File: config.mk
export PLATFORM = ihp-sg13g2
export DESIGN_NAME = imm_pack_encoder_flat
export DESIGN_NICKNAME = d
export VERILOG_FILES = /design/src/rtl/imm_pack_encoder_pkg.sv /design/src/rtl/imm_pack_encoder_if.sv /design/src/rtl/imm_pack_encoder_imm_pack.sv /design/src/rtl/imm_pack_encoder.sv /design/src/flat_wrapper.sv
export SDC_FILE = /design/constraint.sdc
export NUM_CORES = 1
export LEC_CHECK = 0
export ABC_AREA = 1
export BUFFER_PORTS_ARGS = -buffer_cell sg13g2_buf_2
export CAP_MARGIN = 15
export CORE_MARGIN = 30
export CORE_UTILIZATION = 50
export DETAILED_ROUTE_END_ITERATION = 8
export PLACE_DENSITY_LB_ADDON = 0.12
export SLEW_MARGIN = 5
export SYNTH_ARGS = -nofsm -noshare
export SYNTH_HDL_FRONTEND = slang
export SYNTH_SLANG_ARGS = --single-unit
File: constraint.sdc
create_clock -name clk -period 1.56 [get_ports clk]
set_input_delay 0.156 -clock clk [delete_from_list [all_inputs] [get_ports clk]]
set_output_delay 0.156 -clock clk [all_outputs]
set_load 0.02 [all_outputs]
File: src/rtl/imm_pack_encoder_pkg.sv
// imm_enc_pkg: ImmSrc codes, error codes, NOP word and range helper shared by the encoder files
package imm_enc_pkg;
   localparam logic [2:0] I_TYPE    = 3'd0;
   localparam logic [2:0] S_TYPE    = 3'd1;
   localparam logic [2:0] B_TYPE    = 3'd2;
   localparam logic [2:0] JALR_TYPE = 3'd3;
   localparam logic [2:0] JAL_TYPE  = 3'd4;
   localparam logic [2:0] LUI_TYPE  = 3'd5;
   localparam logic [1:0] ERR_NONE     = 2'b00;
   localparam logic [1:0] ERR_RANGE    = 2'b01;
   localparam logic [1:0] ERR_MISALIGN = 2'b10;
   localparam logic [1:0] ERR_BADTYPE  = 2'b11;
   localparam logic [31:0] NOP_INSTR = 32'h0000_0013;
   // true when v[31:lsb] are all zeros or all ones, i.e. v sign-extends from bit lsb
   function automatic logic upper_eq(input logic [31:0] v, input int unsigned lsb);
      return ((v >> lsb) == 32'h0) || (32'($signed(v) >>> lsb) == 32'hFFFF_FFFF);
   endfunction
endpackage

File: src/rtl/imm_pack_encoder_if.sv
// imm_pack_encoder_if: loader-side input fields plus memory-side output word, error and wrap status
interface imm_pack_encoder_if #(parameter int ADDR_W = 10);
   logic              in_valid;
   logic              in_ready;
   logic [2:0]        ImmSrc;
   logic [31:0]       imm;
   logic [6:0]        opcode;
   logic [4:0]        rd;
   logic [4:0]        rs1;
   logic [4:0]        rs2;
   logic [2:0]        funct3;
   logic [6:0]        funct7;
   logic              out_valid;
   logic              out_ready;
   logic [31:0]       out_instr;
   logic [ADDR_W-1:0] out_addr;
   logic              err_valid;
   logic [1:0]        err_code;
   logic              wrapped;
   modport master (
      output in_valid, ImmSrc, imm, opcode, rd, rs1, rs2, funct3, funct7, out_ready,
      input  in_ready, out_valid, out_instr, out_addr, err_valid, err_code, wrapped
   );
   modport slave (
      input  in_valid, ImmSrc, imm, opcode, rd, rs1, rs2, funct3, funct7, out_ready,
      output in_ready, out_valid, out_instr, out_addr, err_valid, err_code, wrapped
   );
endinterface

File: src/rtl/imm_pack_encoder_imm_pack.sv
// imm_pack: combinational RV32I field packing of an immediate plus its representability check
module imm_pack
   import imm_enc_pkg::*;
(
   input  logic [2:0]  imm_src,
   input  logic [31:0] imm,
   input  logic [6:0]  opcode,
   input  logic [4:0]  rd,
   input  logic [4:0]  rs1,
   input  logic [4:0]  rs2,
   input  logic [2:0]  funct3,
   output logic [31:0] instr,
   output logic        err,
   output logic [1:0]  code
);
   logic fits;
   logic bad;
   logic mis;
   // scatter immediate bits per format, then rank bad type > misalignment > range
   always_comb begin
      instr = 32'h0;
      fits  = 1'b0;
      case (imm_src)
         I_TYPE, JALR_TYPE: begin
            instr = {imm[11:0], rs1, funct3, rd, opcode};
            fits  = upper_eq(imm, 11);
         end
         S_TYPE: begin
            instr = {imm[11:5], rs2, rs1, funct3, imm[4:0], opcode};
            fits  = upper_eq(imm, 11);
         end
         B_TYPE: begin
            instr = {imm[12], imm[10:5], rs2, rs1, funct3, imm[4:1], imm[11], opcode};
            fits  = upper_eq(imm, 12);
         end
         JAL_TYPE: begin
            instr = {imm[20], imm[10:1], imm[11], imm[19:12], rd, opcode};
            fits  = upper_eq(imm, 20);
         end
         LUI_TYPE: begin
            instr = {imm[31:12], rd, opcode};
            fits  = imm[11:0] == 12'h000;
         end
         default: ;
      endcase
      bad  = imm_src > LUI_TYPE;
      mis  = (imm_src == B_TYPE || imm_src == JAL_TYPE) && imm[0];
      code = bad ? ERR_BADTYPE : mis ? ERR_MISALIGN : !fits ? ERR_RANGE : ERR_NONE;
      err  = code != ERR_NONE;
   end
endmodule

File: src/rtl/imm_pack_encoder.sv
// imm_pack_encoder: streams packed RV32I words to instruction memory with auto-incrementing address.
// Build option IMM_ERR_NOP_EN: rejected inputs emit a NOP word instead of being dropped.
module imm_pack_encoder
   import imm_enc_pkg::*;
#(
   parameter int ADDR_W    = 10,
   parameter int BASE_ADDR = 0
) (
   input  logic                clk,
   input  logic                rst_n,
   input  logic                start,
   imm_pack_encoder_if.slave   bus
);
`ifdef IMM_ERR_NOP_EN
   localparam bit NOP_EN = 1'b1;
`else
   localparam bit NOP_EN = 1'b0;
`endif
   localparam logic [ADDR_W-1:0] BASE = ADDR_W'(BASE_ADDR);
   logic [31:0]       pk_instr;
   logic              pk_err;
   logic [1:0]        pk_code;
   logic              in_rdy, acc, out_hs, emit;
   logic              out_valid_q, out_valid_d;
   logic [31:0]       out_instr_q, out_instr_d;
   logic [ADDR_W-1:0] addr_q, addr_d;
   logic              err_valid_q, err_valid_d;
   logic [1:0]        err_code_q, err_code_d;
   logic              wrapped_q, wrapped_d;
   logic              unused_funct7;
   assign unused_funct7 = ^bus.funct7;
   imm_pack u_pack (
      .imm_src(bus.ImmSrc),
      .imm    (bus.imm),
      .opcode (bus.opcode),
      .rd     (bus.rd),
      .rs1    (bus.rs1),
      .rs2    (bus.rs2),
      .funct3 (bus.funct3),
      .instr  (pk_instr),
      .err    (pk_err),
      .code   (pk_code)
   );
   // handshake decode and next state; start flushes the word and rewinds the address ahead of any handshake
   always_comb begin
      in_rdy      = !start && (!out_valid_q || bus.out_ready);
      acc         = bus.in_valid && in_rdy;
      out_hs      = out_valid_q && bus.out_ready;
      emit        = acc && (!pk_err || NOP_EN);
      out_valid_d = !start && (emit || (out_valid_q && !bus.out_ready));
      out_instr_d = emit ? (pk_err ? NOP_INSTR : pk_instr) : out_instr_q;
      addr_d      = start ? BASE : out_hs ? addr_q + 1'b1 : addr_q;
      wrapped_d   = !start && (wrapped_q || (out_hs && &addr_q));
      err_valid_d = acc && pk_err;
      err_code_d  = err_valid_d ? pk_code : err_code_q;
   end
   // output word, address counter and error status registers
   always_ff @(posedge clk or negedge rst_n) begin
      if (!rst_n) begin
         out_valid_q <= 1'b0;
         out_instr_q <= 32'h0;
         addr_q      <= BASE;
         err_valid_q <= 1'b0;
         err_code_q  <= ERR_NONE;
         wrapped_q   <= 1'b0;
      end else begin
         out_valid_q <= out_valid_d;
         out_instr_q <= out_instr_d;
         addr_q      <= addr_d;
         err_valid_q <= err_valid_d;
         err_code_q  <= err_code_d;
         wrapped_q   <= wrapped_d;
      end
   end
   assign bus.in_ready  = in_rdy;
   assign bus.out_valid = out_valid_q;
   assign bus.out_instr = out_instr_q;
   assign bus.out_addr  = addr_q;
   assign bus.err_valid = err_valid_q;
   assign bus.err_code  = err_code_q;
   assign bus.wrapped   = wrapped_q;
endmodule

File: src/flat_wrapper.sv
// flat-port wrapper written by rule: the top's interface ports become plain ports
module imm_pack_encoder_flat import imm_enc_pkg::*;
#(
   parameter int ADDR_W    = 10,
   parameter int BASE_ADDR = 0
)
  (clk, rst_n, start, bus_in_valid, bus_ImmSrc, bus_imm, bus_opcode, bus_rd, bus_rs1, bus_rs2, bus_funct3, bus_funct7, bus_out_ready, bus_in_ready, bus_out_valid, bus_out_instr, bus_out_addr, bus_err_valid, bus_err_code, bus_wrapped);
  imm_pack_encoder_if #(.ADDR_W(ADDR_W)) bus_i ();
  input  logic clk;
  input  logic rst_n;
  input  logic start;
  input wire logic [$bits(bus_i.in_valid)-1:0] bus_in_valid;
  input wire logic [$bits(bus_i.ImmSrc)-1:0] bus_ImmSrc;
  input wire logic [$bits(bus_i.imm)-1:0] bus_imm;
  input wire logic [$bits(bus_i.opcode)-1:0] bus_opcode;
  input wire logic [$bits(bus_i.rd)-1:0] bus_rd;
  input wire logic [$bits(bus_i.rs1)-1:0] bus_rs1;
  input wire logic [$bits(bus_i.rs2)-1:0] bus_rs2;
  input wire logic [$bits(bus_i.funct3)-1:0] bus_funct3;
  input wire logic [$bits(bus_i.funct7)-1:0] bus_funct7;
  input wire logic [$bits(bus_i.out_ready)-1:0] bus_out_ready;
  output wire logic [$bits(bus_i.in_ready)-1:0] bus_in_ready;
  output wire logic [$bits(bus_i.out_valid)-1:0] bus_out_valid;
  output wire logic [$bits(bus_i.out_instr)-1:0] bus_out_instr;
  output wire logic [$bits(bus_i.out_addr)-1:0] bus_out_addr;
  output wire logic [$bits(bus_i.err_valid)-1:0] bus_err_valid;
  output wire logic [$bits(bus_i.err_code)-1:0] bus_err_code;
  output wire logic [$bits(bus_i.wrapped)-1:0] bus_wrapped;
  assign bus_i.in_valid = bus_in_valid;
  assign bus_i.ImmSrc = bus_ImmSrc;
  assign bus_i.imm = bus_imm;
  assign bus_i.opcode = bus_opcode;
  assign bus_i.rd = bus_rd;
  assign bus_i.rs1 = bus_rs1;
  assign bus_i.rs2 = bus_rs2;
  assign bus_i.funct3 = bus_funct3;
  assign bus_i.funct7 = bus_funct7;
  assign bus_i.out_ready = bus_out_ready;
  assign bus_in_ready = bus_i.in_ready;
  assign bus_out_valid = bus_i.out_valid;
  assign bus_out_instr = bus_i.out_instr;
  assign bus_out_addr = bus_i.out_addr;
  assign bus_err_valid = bus_i.err_valid;
  assign bus_err_code = bus_i.err_code;
  assign bus_wrapped = bus_i.wrapped;
  imm_pack_encoder #(.ADDR_W(ADDR_W), .BASE_ADDR(BASE_ADDR)) u_core (.clk(clk), .rst_n(rst_n), .start(start), .bus(bus_i));
endmodule
* Word-level counts from Yosys, hierarchy flattened *
Index checks and enable logic that the tools add are counted.

storage, ports and cells
  input bits = 72
  logic and storage cells = 55
  bits in registers = 47
  output and inout bits = 48

operators by class
  $lt $le $gt $ge = 1
  reductions and logical operators = 31
  add/subtract/negate cells = 1
  multiplexer cells = 8
  equal/unequal tests = 8

operators with widths
  kind                                                  count
  case mux 32 bit (5 select lines)                      1
  equality test 32 bit (second input constant)          3
  zero test 32 bit                                      3
  2-to-1 mux 32 bit                                     1
  2-to-1 mux 10 bit                                     2
  zero test 12 bit                                      1
  adder 10 x 1 -> 10 bit (second input constant)        1
  logical AND 1 bit                                     10
  AND reduction 10 bit                                  1
  logical OR 1 bit                                      7
  equality test 3 x 2 -> 1 bit (second input constant)  2
  equality test 3 bit (second input constant)           2
  zero test 1 bit                                       4
  2-to-1 mux 2 bit                                      2
  case mux 1 bit (4 select lines)                       1
  nonzero test 2 bit                                    2
  equality test 3 x 1 -> 1 bit (second input constant)  1
  > comparator 3 bit (second input constant)            1
  zero test 3 bit                                       1
  OR reduction 3 bit                                    1
  OR reduction 2 bit                                    1
  2-to-1 mux 1 bit                                      1

* Longest topological paths before layout *
Gate-level depths: netlist of run 1.

  word-level depth = 11
  gate-level depth with buffers = 14
  gate-level depth less buffers = 13

* By module *
A second synthesis of run 1 with hierarchy kept.

unflattened totals
  cells, all modules = 312
  area total of the unflattened synthesis = 4,750.0 µm²

by module, submodules not included
  module            sequential area each (µm²)  area each (µm²)  cells an instance  instances
  imm_pack_encoder  2,302.5                     3,376.6          134                1
  imm_pack          0.0                         1,373.4          178                1

* Worst setup path before layout of run 1 *
OpenSTA, ideal clock, no wires.

  kind = register to register
  start = reg u_core.out_valid_q (netlist: u_core.bus.out_valid)
  end = reg u_core.wrapped_q (netlist: u_core.bus.wrapped)
  buffers on the path = 0
  slack = 0.306 ns
  clock period less this slack = 1.254 ns
  required time = 1.438 ns
  arrival = 1.132 ns
  library setup time = 0.122 ns
  cell stages (with the launch flop) = 13
  cells stage by stage = dfrbpq_1 -> nand2_1 -> nor2_1 -> nand2_1 -> nor2b_1 -> nand2_1 -> nor2b_1 -> nand2_1 -> nor2b_1 -> nand2_1 -> nor2b_1 -> nor2_1 -> nor2_1

between the ends
  longest elaborated chain between the ends = 4

ends and longest elaborated chain
  what                    line                    text
  start, declared         imm_pack_encoder.sv:24  logic out_valid_q, out_valid_d;
  start signal, assigned  imm_pack_encoder.sv:67  out_valid_q <= out_valid_d;
  logical AND 1 bit       imm_pack_encoder.sv:48  out_hs = out_valid_q && bus.out_ready;
  logical AND 1 bit       imm_pack_encoder.sv:53  wrapped_d = !start && (wrapped_q || (out_hs && &addr_q));
  logical OR 1 bit        imm_pack_encoder.sv:53
  logical AND 1 bit       imm_pack_encoder.sv:53
  net u_core.wrapped_d    imm_pack_encoder.sv:29  logic wrapped_q, wrapped_d;
  end signal, assigned    imm_pack_encoder.sv:72  wrapped_q <= wrapped_d;
  end, declared           imm_pack_encoder.sv:29

The timed path passes the listed nets, and every way through them passes these cells.
A chain may end at the register's enable or synchronous reset.

* Final worst setup path of run 1 *
Same ends and word-level chain as after synthesis.

==> flow_summary.json, run 1 <==
{
  "fin_crit_ps": 1350,
  "finalClockSkew_ps": 4.43,
  "synth_top_area_share_pct": 47.4,
  "cts-buffers-inserted": 9,
  "rsz0062_at_grt": "false",
  "start_kind": "flip-flop",
  "fraction_of_the_cycle_the_final_worst_path_needs_pct": 86.6,
  "buffer_ports.inserted": 112,
  "ys_seq_elements": 47,
  "cap_viol_max_count": 0,
  "io_pins": 120,
  "tritoncts": "built",
  "yosysWarningCount": 1,
  "fin_total_pwr_w": 0.00307,
  "nWellTaps": 0,
  "ys_seq_area_share_pct": 47.4,
  "finalSetupViolCount": 0,
  "power.share.combinational_pct": 20.4,
  "dp.final_hpwl_um": 10900,
  "layout.cells.most_common": "sg13g2_nand2_1",
  "tightest_slew_ps": 231,
  "initial_core_util_pct": 50.5,
  "worst-path-max-fanout": 5,
  "mean_routed_wirelength_per_cell_um": 25.9,
  "placeableCoreArea_um2": 9620,
  "core.rowCount": 26,
  "multi_input_logic_area_um2": 2340,
  "grt_start_max_net_pins": 9,
  "max_slew_margin_pct": 90.8,
  "drive_above_1_share_pct": 27.6,
  "postCtsSetupRepairBufs": 0,
  "worstSkewPairLatency_ps": 230,
  "most_utilized_layer_in_the_global_route_result": "Metal2",
  "register_area_um2": 2300,
  "fmaxAchievable_ghz": 0.740,
  "ys_top_cells_by_area": "sg13g2_dfrbpq_1 (47%), sg13g2_nand2_1 (19%), sg13g2_nor2_1 (6.3%)",
  "power_frac_clock_pct": 15.2,
  "clock_h_tree_levels": 3,
  "power-per-cell-area_nw_per_um2": 498,
  "end_point_of_the_critical_path": "u_core.bus.wrapped",
  "die-height_um": 159,
  "via_count": 2718,
  "worst-endpoint-required_ps": 1660,
  "drcViolationCount": 0,
  "postRouteWirelength_um": 12800,
  "ctsLongestPathBuffers": 2,
  "maximum_vdd_drop_uv": 4260,
  "dieWidth_um": 159,
  "switching_share_pct": 22.3,
  "area_growth_pct": 26.8,
  "synth_area_um2": 4860,
  "antenna_cells": 0,
  "grt.metal4_usage_pct": 0,
  "min-delay-path-class": "in -> reg",
  "power.switching_w": 0.000686,
  "endpoint_kind": "flip-flop",
  "critical_path.reg2reg.startpoint": "u_core.bus.out_valid",
  "crit_start": "u_core.bus.out_valid",
  "maxSlewViolCount": 0,
  "n_fill_cell": 559,
  "worstSetupPathType": "reg -> reg",
  "gr-usage-metal2_pct": 17.0,
  "seq_power_share_pct": 64.3,
  "outcome": "finished clean",
  "layout_common_cells": "sg13g2_nand2_1 (125), sg13g2_buf_2 (117), sg13g2_dfrbpq_1 (47), sg13g2_nor2_1 (42), sg13g2_nand3_1 (24)",
  "synthesized_area_divided_by_synthesized_cell_count_um2": 13.6,
  "via_count_of_the_first_global_routing_pass": 2818,
  "internal_cell_power_w": 0.00238,
  "critical_path_arrival_ps": 1460,
  "antenna_found_initial": 0,
  "synth_fp_nets": 428,
  "syn-instance-count": 356,
  "cts.root.buffer_cell": "sg13g2_buf_4",
  "avgViaCountPerCell": 5.48,
  "worst_setup_hold_path_clk_slew_ps": 40,
  "grt_overflow_total": 0,
  "grt_util_metal3_pct": 10.9,
  "globalRouteTotalUtil_pct": 6.80,
  "timing.final.hold_violations": 0,
  "hold_buffers": 0,
  "regToRegEndpoint": "u_core.bus.wrapped",
  "reg2reg_slack_ps": 210,
  "die-area_um2": 25100,
  "netlist-cell-type-count": 20,
  "max_fanout_violation_count": 0,
  "p_leak_nw": 240,
  "synthDominantAreaCellType": "sg13g2_dfrbpq_1",
  "final_net_count": 569,
  "grt_first_pass_wirelength_um": 19100,
  "routabilityCongestion": 0.584,
  "setup_total_negative_slack_ps": 0,
  "drt.antenna.violating_nets": 0,
  "drt_iter0_markers": 159,
  "worstRegToRegCells": 12,
  "cts_sink_cnt": 47,
  "drt_first_pass_iters": 4
}
-- cell usage after synthesis --
library cell	number
sg13g2_and2_1	1
sg13g2_nand2_2	2
sg13g2_o21ai_1	4
sg13g2_inv_2	1
sg13g2_inv_4	1
sg13g2_buf_1	5
sg13g2_buf_2	3
sg13g2_nand2_1	125
sg13g2_nor2b_1	11
sg13g2_nand2b_1	4
sg13g2_nand3_1	24
sg13g2_nand3b_1	18
sg13g2_nor2_2	2
sg13g2_inv_1	19
sg13g2_nor3_1	14
sg13g2_nor2_1	42
sg13g2_dfrbpq_1	47
sg13g2_a22oi_1	23
sg13g2_a21oi_1	7
sg13g2_buf_4	3
-- cells by family after synthesis --
| family | after synthesis | share of synthesized area, % |
|---|---|---|
| DFF | 47 | 47.4 |
| and+or+nand+nor | 243 | 40.7 |
| buffers and inverters | 32 | 4.71 |
| AOI/OAI and AO/OA | 34 | 7.20 |
-- worst max-delay path: stages (launching register included) --
cell and delay (ps):
sg13g2_dfrbpq_1 220, sg13g2_nand2_1 120, sg13g2_nor2_1 130, sg13g2_nand2_1 90, sg13g2_nor2b_2 90, sg13g2_nand2_1 60, sg13g2_nor2b_1 120, sg13g2_nand2_1 90
sg13g2_nor2b_2 80, sg13g2_nand2_1 60, sg13g2_nor2b_1 90, sg13g2_nor2_1 50, sg13g2_nor2_1 40
-- how the worst min path moves through the flow --
stage,depth (start not counted),to,start
after floorplan,1,u_core.bus.out_addr[0],start
after global placement,2,u_core.bus.out_instr[31],u_core.bus.out_instr[31]
after detailed placement,2,u_core.bus.out_instr[31],u_core.bus.out_instr[31]
after CTS,2,u_core.bus.out_valid,start
after global routing,2,u_core.bus.out_valid,start
final,2,u_core.bus.out_valid,start
-- final cells by class --
| class | instances | share of cell area, % |
|---|---|---|
| clock inverters | 1 | 0.0884 |
| flip-flops and latches | 47 | 37.4 |
| repair buffers | 141 | 20.4 |
| clock buffers | 9 | 2.12 |
| inverters | 21 | 1.97 |
| multi-input cells | 277 | 38.0 |
-- per-layer routing --
layer	vias up	wire length, um	share of wire, %
Metal5	-	0	0
Metal3	25	5890	46
Metal1	1490	-	-
Metal4	0	65	0.51
Metal2	1203	6890	54
-- registers in the layout (all words and copies together), names as in the netlist --
| signal | cells |
|---|---|
| u_core.bus.err_code | 2 |
| u_core.bus.err_valid | 1 |
| u_core.bus.out_addr | 10 |
| u_core.bus.out_instr | 32 |
| u_core.bus.out_valid | 1 |
| u_core.bus.wrapped | 1 |
-- timing repair --
action	4_1_cts	5_1_grt
resized for setup	0	3
hold endpoints to repair	0	0
endpoints found under the setup margin	0	2
-- power by group through the flow --
stage | sequential (W) | clock (W) | combinational [W]
floorplan | 0.00211 | 0 | 0.000187
global placement | 0.00199 | 0 | 0.000631
detailed placement | 0.00200 | 0 | 0.000642
CTS | 0.00198 | 0.000486 | 0.000643
global route | 0.00199 | 0.000514 | 0.000693
finish | 0.00198 | 0.000467 | 0.000627
-- per-stage QoR --
| step | hold slack [ps] | utilization [%] | instance area [um^2] | setup WS (ps) | instances |
|---|---|---|---|---|---|
| 2_1_floorplan | 215 | - | 4860 | 306 | 356 |
| 3_3_place_gp | 276 | 62.4 | 6010 | 145 | 486 |
| 3_5_place_dp | 278 | 62.4 | 6010 | 88.5 | 486 |
| 4_1_cts | 72.7 | 63.8 | 6140 | 148 | 496 |
| 5_1_grt | 72.0 | 64.0 | 6160 | 10.1 | 496 |
| 6_report | 85.3 | 64.0 | 6160 | 209 | 496 |
Power figures use the tool's default switching activity.
==> run 2: changes to the inputs <==
- CORE_ASPECT_RATIO: not set -> 2
==> run 2 against run 1 <==
  * Final cell count increased by 0.81%
  * Flip-flop and latch count unchanged
  * Power about the same
  * Routed wire length grew 0.15%
  * Non-clock buffer count increased by 4
  * Global-route usage is 0.067 points lower
  * Critical endpoint unchanged
  * Largest cell class unchanged
  * Highest routed layer unchanged
==> flow_summary.json, run 2 (synthesis results as in run 1) <==
{
  "cts-buffers-inserted": 9,
  "p_leak_nw": 225,
  "finalSetupViolCount": 0,
  "critical_path_arrival_ps": 1420,
  "avgViaCountPerCell": 5.53,
  "crit_start": "u_core.bus.out_valid",
  "mean_routed_wirelength_per_cell_um": 25.7,
  "die-area_um2": 25900,
  "worstSetupPathType": "reg -> reg",
  "dp.final_hpwl_um": 11200,
  "layoutNonFillerInstCount": 500,
  "cap_viol_max_count": 0,
  "maxSlewViolCount": 0,
  "tritoncts": "built",
  "min-delay-start": "start",
  "post_cts.resized_instances": 0,
  "drt_iter0_markers": 161,
  "start_kind": "flip-flop",
  "io_pins": 120,
  "cts_sink_cnt": 47,
  "finalClockSkew_ps": 3.50,
  "layout_common_cells": "sg13g2_nand2_1 (125), sg13g2_buf_2 (119), sg13g2_dfrbpq_1 (47), sg13g2_nor2_1 (42)",
  "via_count_of_the_first_global_routing_pass": 2674,
  "drt.antenna.violating_nets": 0,
  "outcome": "finished clean",
  "critical_path.reg2reg.startpoint": "u_core.bus.out_valid",
  "globalRouteTotalUtil_pct": 6.73,
  "seq_power_share_pct": 64.4,
  "internal_cell_power_w": 0.00239,
  "drcViolationCount": 0,
  "dieWidth_um": 130,
  "fin_total_pwr_w": 0.00307,
  "dpl-instance-area_um2": 6050,
  "regToRegEndpoint": "u_core.bus.wrapped",
  "ctsLongestPathBuffers": 2,
  "initial_core_util_pct": 51.6,
  "postCtsSetupRepairBufs": 0,
  "grt_overflow_total": 0,
  "antenna_cells": 0,
  "worstSkewPairLatency_ps": 230,
  "cts.root.buffer_cell": "sg13g2_buf_4",
  "fin_crit_ps": 1320,
  "worst_setup_hold_path_clk_slew_ps": 40,
  "setup_total_negative_slack_ps": 0,
  "worst-endpoint-required_ps": 1670,
  "grt_start_max_net_pins": 9,
  "fraction_of_the_cycle_the_final_worst_path_needs_pct": 84.4,
  "endpoint_kind": "flip-flop",
  "whs_endpoint": "u_core.bus.out_valid",
  "power_frac_clock_pct": 15.0,
  "postLayoutCellArea_um2": 6190,
  "final_net_count": 573,
  "worst-path-max-fanout": 3,
  "core.rowCount": 36,
  "fmaxAchievable_ghz": 0.760,
  "via_count": 2764,
  "layout.cells.most_common": "sg13g2_nand2_1",
  "maximum_vdd_drop_uv": 7210,
  "rsz0062_at_grt": "false",
  "drt_first_pass_iters": 4,
  "tightest_slew_ps": 236,
  "clock_h_tree_levels": 3,
  "antenna_found_initial": 0,
  "power.share.combinational_pct": 20.6,
  "switching_share_pct": 22.2,
  "postRouteWirelength_um": 12900,
  "drive_above_1_share_pct": 27.2,
  "worstHoldPathCells": 2,
  "routabilityCongestion": 0.552,
  "placedCellCount": 490,
  "timing.final.hold_violations": 0,
  "power.switching_w": 0.000681,
  "grt_first_pass_wirelength_um": 18700,
  "worstRegToRegCells": 12,
  "placeableCoreArea_um2": 9410,
  "area_growth_pct": 27.4,
  "reg2reg_slack_ps": 240,
  "nWellTaps": 0,
  "buffer_ports.inserted": 112,
  "hold_buffers": 0,
  "largest_register_ffs": 32,
  "max_fanout_violation_count": 0,
  "holdWs_ps": 90.0,
  "die-height_um": 199,
  "min-delay-path-class": "in -> reg",
  "max_slew_margin_pct": 90.6,
  "power-per-cell-area_nw_per_um2": 496
}
[run 2: changes by cell type in the layout (fill, tap and decap cells not counted)]
| cell | delta |
|---|---|
| sg13g2_nor2b_1 | +2 |
| sg13g2_buf_8 | +1 |
| sg13g2_nor3_2 | -1 |
| sg13g2_buf_4 | -1 |
| sg13g2_buf_1 | +2 |
| sg13g2_buf_2 | +2 |
| sg13g2_nor2b_2 | -2 |
| sg13g2_nor3_1 | +1 |
[run 2: stage by stage]
| stage | util (%) | worst slack (ps) |
|---|---|---|
| after CTS | 65.8 | 236 |
| after floorplan | - | 306 |
| after detailed placement | 64.3 | 110 |
| after global routing | 65.8 | 43.3 |
| final | 65.8 | 244 |
| after global placement | 64.3 | 125 |
[run 2: worst max-delay path by stage]
| stage | endpoint | slack (ps) | cells after the start |
|---|---|---|---|
| global placement | u_core.bus.out_instr[14] | 120 | 13 |
| CTS | u_core.bus.wrapped | 240 | 12 |
| floorplan | u_core.bus.wrapped | 310 | 12 |
| detailed placement | u_core.bus.out_instr[14] | 110 | 13 |
| global route | u_core.bus.wrapped | 40 | 12 |
| finish | u_core.bus.wrapped | 240 | 12 |
[run 2: worst max-delay path, stage by stage, from the launching register on]
cell and delay [ps]:
sg13g2_dfrbpq_1 200, sg13g2_nand2_1 100, sg13g2_nor2_1 140, sg13g2_nand2_1 70
sg13g2_nor2b_1 110, sg13g2_nand2_1 70, sg13g2_nor2b_1 90, sg13g2_nand2_1 60
sg13g2_nor2b_1 100, sg13g2_nand2_1 70, sg13g2_nor2b_1 90, sg13g2_nor2_1 50
sg13g2_nor2_1 50
[run 2: cell type report]
type	count	area, um^2
fillers	534	3220
multi-input cells	277	2320
flip-flops and latches	47	2300
repair buffers	145	1300
clock buffers	9	131
inverters	21	122
clock inverters	1	5.44
[run 2: power groups by stage]
stage / combinational (W) / sequential (W) / clock (W)
after floorplan: 0.000187 / 0.00211 / 0
after detailed placement: 0.000646 / 0.00200 / 0
after global placement: 0.000639 / 0.00199 / 0
after global routing: 0.000697 / 0.00199 / 0.000513
final: 0.000632 / 0.00197 / 0.000460
after CTS: 0.000647 / 0.00198 / 0.000477
[run 2: routing by layer]
layer	track usage, %	share of wire, %	vias to the layer above	wire length [um]
Metal2	19.0	55	1193	7090
Metal1	-	-	1494	-
Metal4	0	4.4	0	572
Metal3	9.28	40	77	5200
Metal5	0	0	-	0
==> run 3: changes to the inputs <==
- ABC_AREA: 1 -> 0
- CORE_UTILIZATION: 50 -> 46
- clock period: 1.56 -> 1.1 ns (I/O delays scaled with it)
==> run 3 against run 2 <==
  * The run now ends with negative setup slack unresolved
  * Register-to-register slack worse by 300 ps
  * Sequential share of layout area down 5.6 points
  * First-iteration DRC count down 6.8%
  * Non-clock buffer count up 64
  * Clock skew about the same
  * Utilization up 1.7 points
  * Global-route usage up 0.11 points
  * Die area up 7.6%
  * Design area up 18%
  * Final cell count unchanged
  * Largest cell class unchanged
  * Power up 60%
==> flow_summary.json, run 3 <==
{
  "buffer_ports.inserted": 112,
  "fmaxAchievable_ghz": 0.772,
  "max_fanout_violation_count": 0,
  "fin_crit_ps": 1300,
  "switching_share_pct": 21.1,
  "power.switching_w": 0.00104,
  "cell_seen_most_often_among_critical_path_stages": "sg13g2_buf_8",
  "maxSlewViolCount": 0,
  "layoutNonFillerInstCount": 500,
  "syn-instance-count": 290,
  "area_growth_pct": 45.3,
  "synth_top_area_share_pct": 45.8,
  "ctsLongestPathBuffers": 2,
  "layout_common_cells": "sg13g2_buf_2 (105), sg13g2_buf_1 (90), sg13g2_dfrbpq_1 (44), sg13g2_mux2_1 (33), sg13g2_o21ai_1 (30)",
  "endpoint_kind": "flip-flop",
  "finalSetupViolCount": 33,
  "synth_area_um2": 5030,
  "via_count": 2801,
  "worstRegToRegCells": 8,
  "ys_dominant_reg_cell": "sg13g2_dfrbpq_1",
  "grt_overflow_total": 0,
  "drcViolationCount": 0,
  "synthesized_area_divided_by_synthesized_cell_count_um2": 17.3,
  "timing.critical_path.slowest_cell_delay_ps": 240,
  "maximum_vdd_drop_uv": 5310,
  "mean_routed_wirelength_per_cell_um": 28.0,
  "clock_h_tree_levels": 3,
  "final_net_count": 567,
  "worstSkewPairLatency_ps": 180,
  "power_frac_clock_pct": 22.6,
  "seq_power_share_pct": 56.9,
  "tritoncts": "built",
  "routabilityCongestion": 0.581,
  "synthDominantAreaCellType": "sg13g2_dfrbpq_1",
  "post-synth-top-count-cell": "sg13g2_dfrbpq_1",
  "reg2reg_slack_ps": -60,
  "worst_setup_hold_path_clk_slew_ps": 30,
  "placedCellCount": 472,
  "netlist-cell-type-count": 31,
  "min-delay-path-class": "in -> reg",
  "ys_seq_area_share_pct": 45.8,
  "cts.root.buffer_cell": "sg13g2_buf_8",
  "cts_sink_cnt": 47,
  "worst_path_dominant_cell_family": "simple AND/OR/NAND/NOR gates",
  "power.share.combinational_pct": 20.5,
  "routedLengthmetal2_um": 6950,
  "max_slew_margin_pct": 90.5,
  "nWellTaps": 0,
  "core.rowCount": 39,
  "tightest_slew_ps": 238,
  "finalClockSkew_ps": 3.50,
  "avgViaCountPerCell": 5.60,
  "most_instantiated_cells_after_synthesis": "sg13g2_dfrbpq_1 (47), sg13g2_mux2_1 (33), sg13g2_nand2_1 (30), sg13g2_o21ai_1 (30), sg13g2_a21oi_1 (16)",
  "cts-buffers-inserted": 9,
  "worst-endpoint-required_ps": 1160,
  "grt_start_max_net_pins": 9,
  "layout.cells.most_common": "sg13g2_buf_2",
  "ys_top_cells_by_area": "sg13g2_dfrbpq_1 (46%), sg13g2_mux2_1 (12%), sg13g2_o21ai_1 (5.4%)",
  "grt_first_pass_wirelength_um": 20400,
  "worstHoldPathCells": 2,
  "outcome": "complete, but fails checks",
  "internal_cell_power_w": 0.00388,
  "layout_setup_ws_ps": -196,
  "post-route-util_pct": 67.5,
  "antenna_cells": 0,
  "dp.final_hpwl_um": 11400,
  "metal4RoutedLength_um": 386,
  "drt_iter0_markers": 150,
  "io_pins": 120,
  "die-area_um2": 27800,
  "drt_first_pass_iters": 4,
  "yosysWarningCount": 1,
  "largest_register_ffs": 32,
  "worstSetupPathType": "in -> reg",
  "place_worst_setup_slack_ps": -359,
  "initial_core_util_pct": 46.4,
  "via_count_of_the_first_global_routing_pass": 2947,
  "worst-path-max-fanout": 8,
  "placeableCoreArea_um2": 10800,
  "postRouteWirelength_um": 14000,
  "critical_path.slowest_cell": "sg13g2_a221oi_1",
  "timing.final.hold_violations": 0,
  "setup_total_negative_slack_ps": -4690,
  "fin_total_pwr_w": 0.00491,
  "crit_path_cell_trace": "buf_8 > nor4_2 > nand3_1 > a221oi_1 > nand2_1 > a21oi_2 > buf_2 > buf_8 > mux2_2",
  "metal3RoutedLength_um": 6660,
  "hold_buffers": 0,
  "start_kind": "primary input",
  "cap_viol_max_count": 0,
  "violations": "negative setup slack",
  "globalRouteTotalUtil_pct": 6.84,
  "critPathBufInv": 3,
  "power-per-cell-area_nw_per_um2": 673,
  "worstSetupPathDepth": 9,
  "fraction_of_the_cycle_the_final_worst_path_needs_pct": 118,
  "p_leak_nw": 272,
  "ys_seq_elements": 47,
  "drt.antenna.violating_nets": 0,
  "rsz0062_at_grt": "true",
  "drive_above_1_share_pct": 32.0,
  "critical_path_arrival_ps": 1360,
  "dieWidth_um": 134,
  "antenna_found_initial": 0,
  "die-height_um": 208,
  "synth_fp_nets": 362,
  "n_fill_cell": 569
}
==> run 3: changes by cell type in the layout (fill, tap and decap cells not counted), moves of 18 or more <==
| cell | previous run | this run |
|---|---|---|
| sg13g2_buf_1 | 24 | 90 |
| sg13g2_buf_8 | 2 | 24 |
| sg13g2_mux2_1 | 0 | 33 |
| sg13g2_nand2_1 | 125 | 28 |
| sg13g2_nand3_1 | 24 | 5 |
| sg13g2_nand3b_1 | 18 | 0 |
| sg13g2_nor2_1 | 42 | 15 |
| sg13g2_o21ai_1 | 4 | 30 |
==> run 3: power by group through the flow <==
stage	clock network, W	logic, W	registers [W]
5_1_grt	0.00120	0.00110	0.00283
4_1_cts	0.00112	0.000994	0.00281
3_5_place_dp	0	0.000965	0.00283
6_report	0.00111	0.00101	0.00280
2_1_floorplan	0	0.000315	0.00297
3_3_place_gp	0	0.000955	0.00282
==> run 3: repair_timing <==
item / CTS / global route
setup buffers: 12 / 6
endpoints found under the setup margin: 25 / 38
resized for setup: 18 / 18
pin swaps: 15 / 22
gates cloned: 0 / 0
==> run 3: cells by family after synthesis <==
| kind of cell | count (synthesis) | synth area share (%) |
|---|---|---|
| AND/OR/NAND/NOR | 100 | 19.1 |
| AO/OA/AOI/OAI | 68 | 13.5 |
| flip-flops | 47 | 45.8 |
| multiplexers | 38 | 13.9 |
| buffers and inverters | 27 | 4.77 |
| XOR/XNOR | 10 | 2.89 |
==> run 3: path summary, 6_finish.rpt <==
kind                                             start                  endpoint
worst min register to register  u_core.bus.err_code[0]    u_core.bus.err_code[0]
worst min-delay path                     bus_opcode[5]   u_core.bus.out_instr[5]
worst max-delay path                       bus_imm[27]  u_core.bus.out_instr[12]
min in group asynchronous                        rst_n   u_core.bus.out_instr[1]
max in group asynchronous                        rst_n    u_core.bus.out_addr[3]
worst max register to register    u_core.bus.out_valid  u_core.bus.out_instr[12]
==> run 3: final cells by class <==
type / count / area, um^2 / area share, %
Multi-Input combinational cell: 216 / 2550 / 35.0
Sequential cell: 47 / 2310 / 31.6
Timing Repair Buffer: 209 / 2110 / 28.9
Clock buffer: 15 / 256 / 3.50
Inverter: 12 / 68.9 / 0.944
Clock inverter: 1 / 5.44 / 0.0745
==> run 3: layer usage <==
| metal | GRT usage (%) | part of all wire [%] |
|---|---|---|
| Metal3 | 11.4 | 48 |
| Metal2 | 16.3 | 50 |
| Metal5 | 0 | 0 |
| Metal4 | 0.184 | 2.8 |
==> run 3: stage by stage <==
stage          hold slack (ps)  cell area (um^2)
3_5_place_dp               277              6560
5_1_grt                    109              7300
6_report                   122              7300
3_3_place_gp               278              6560
4_1_cts                    110              7130
2_1_floorplan              163              5050
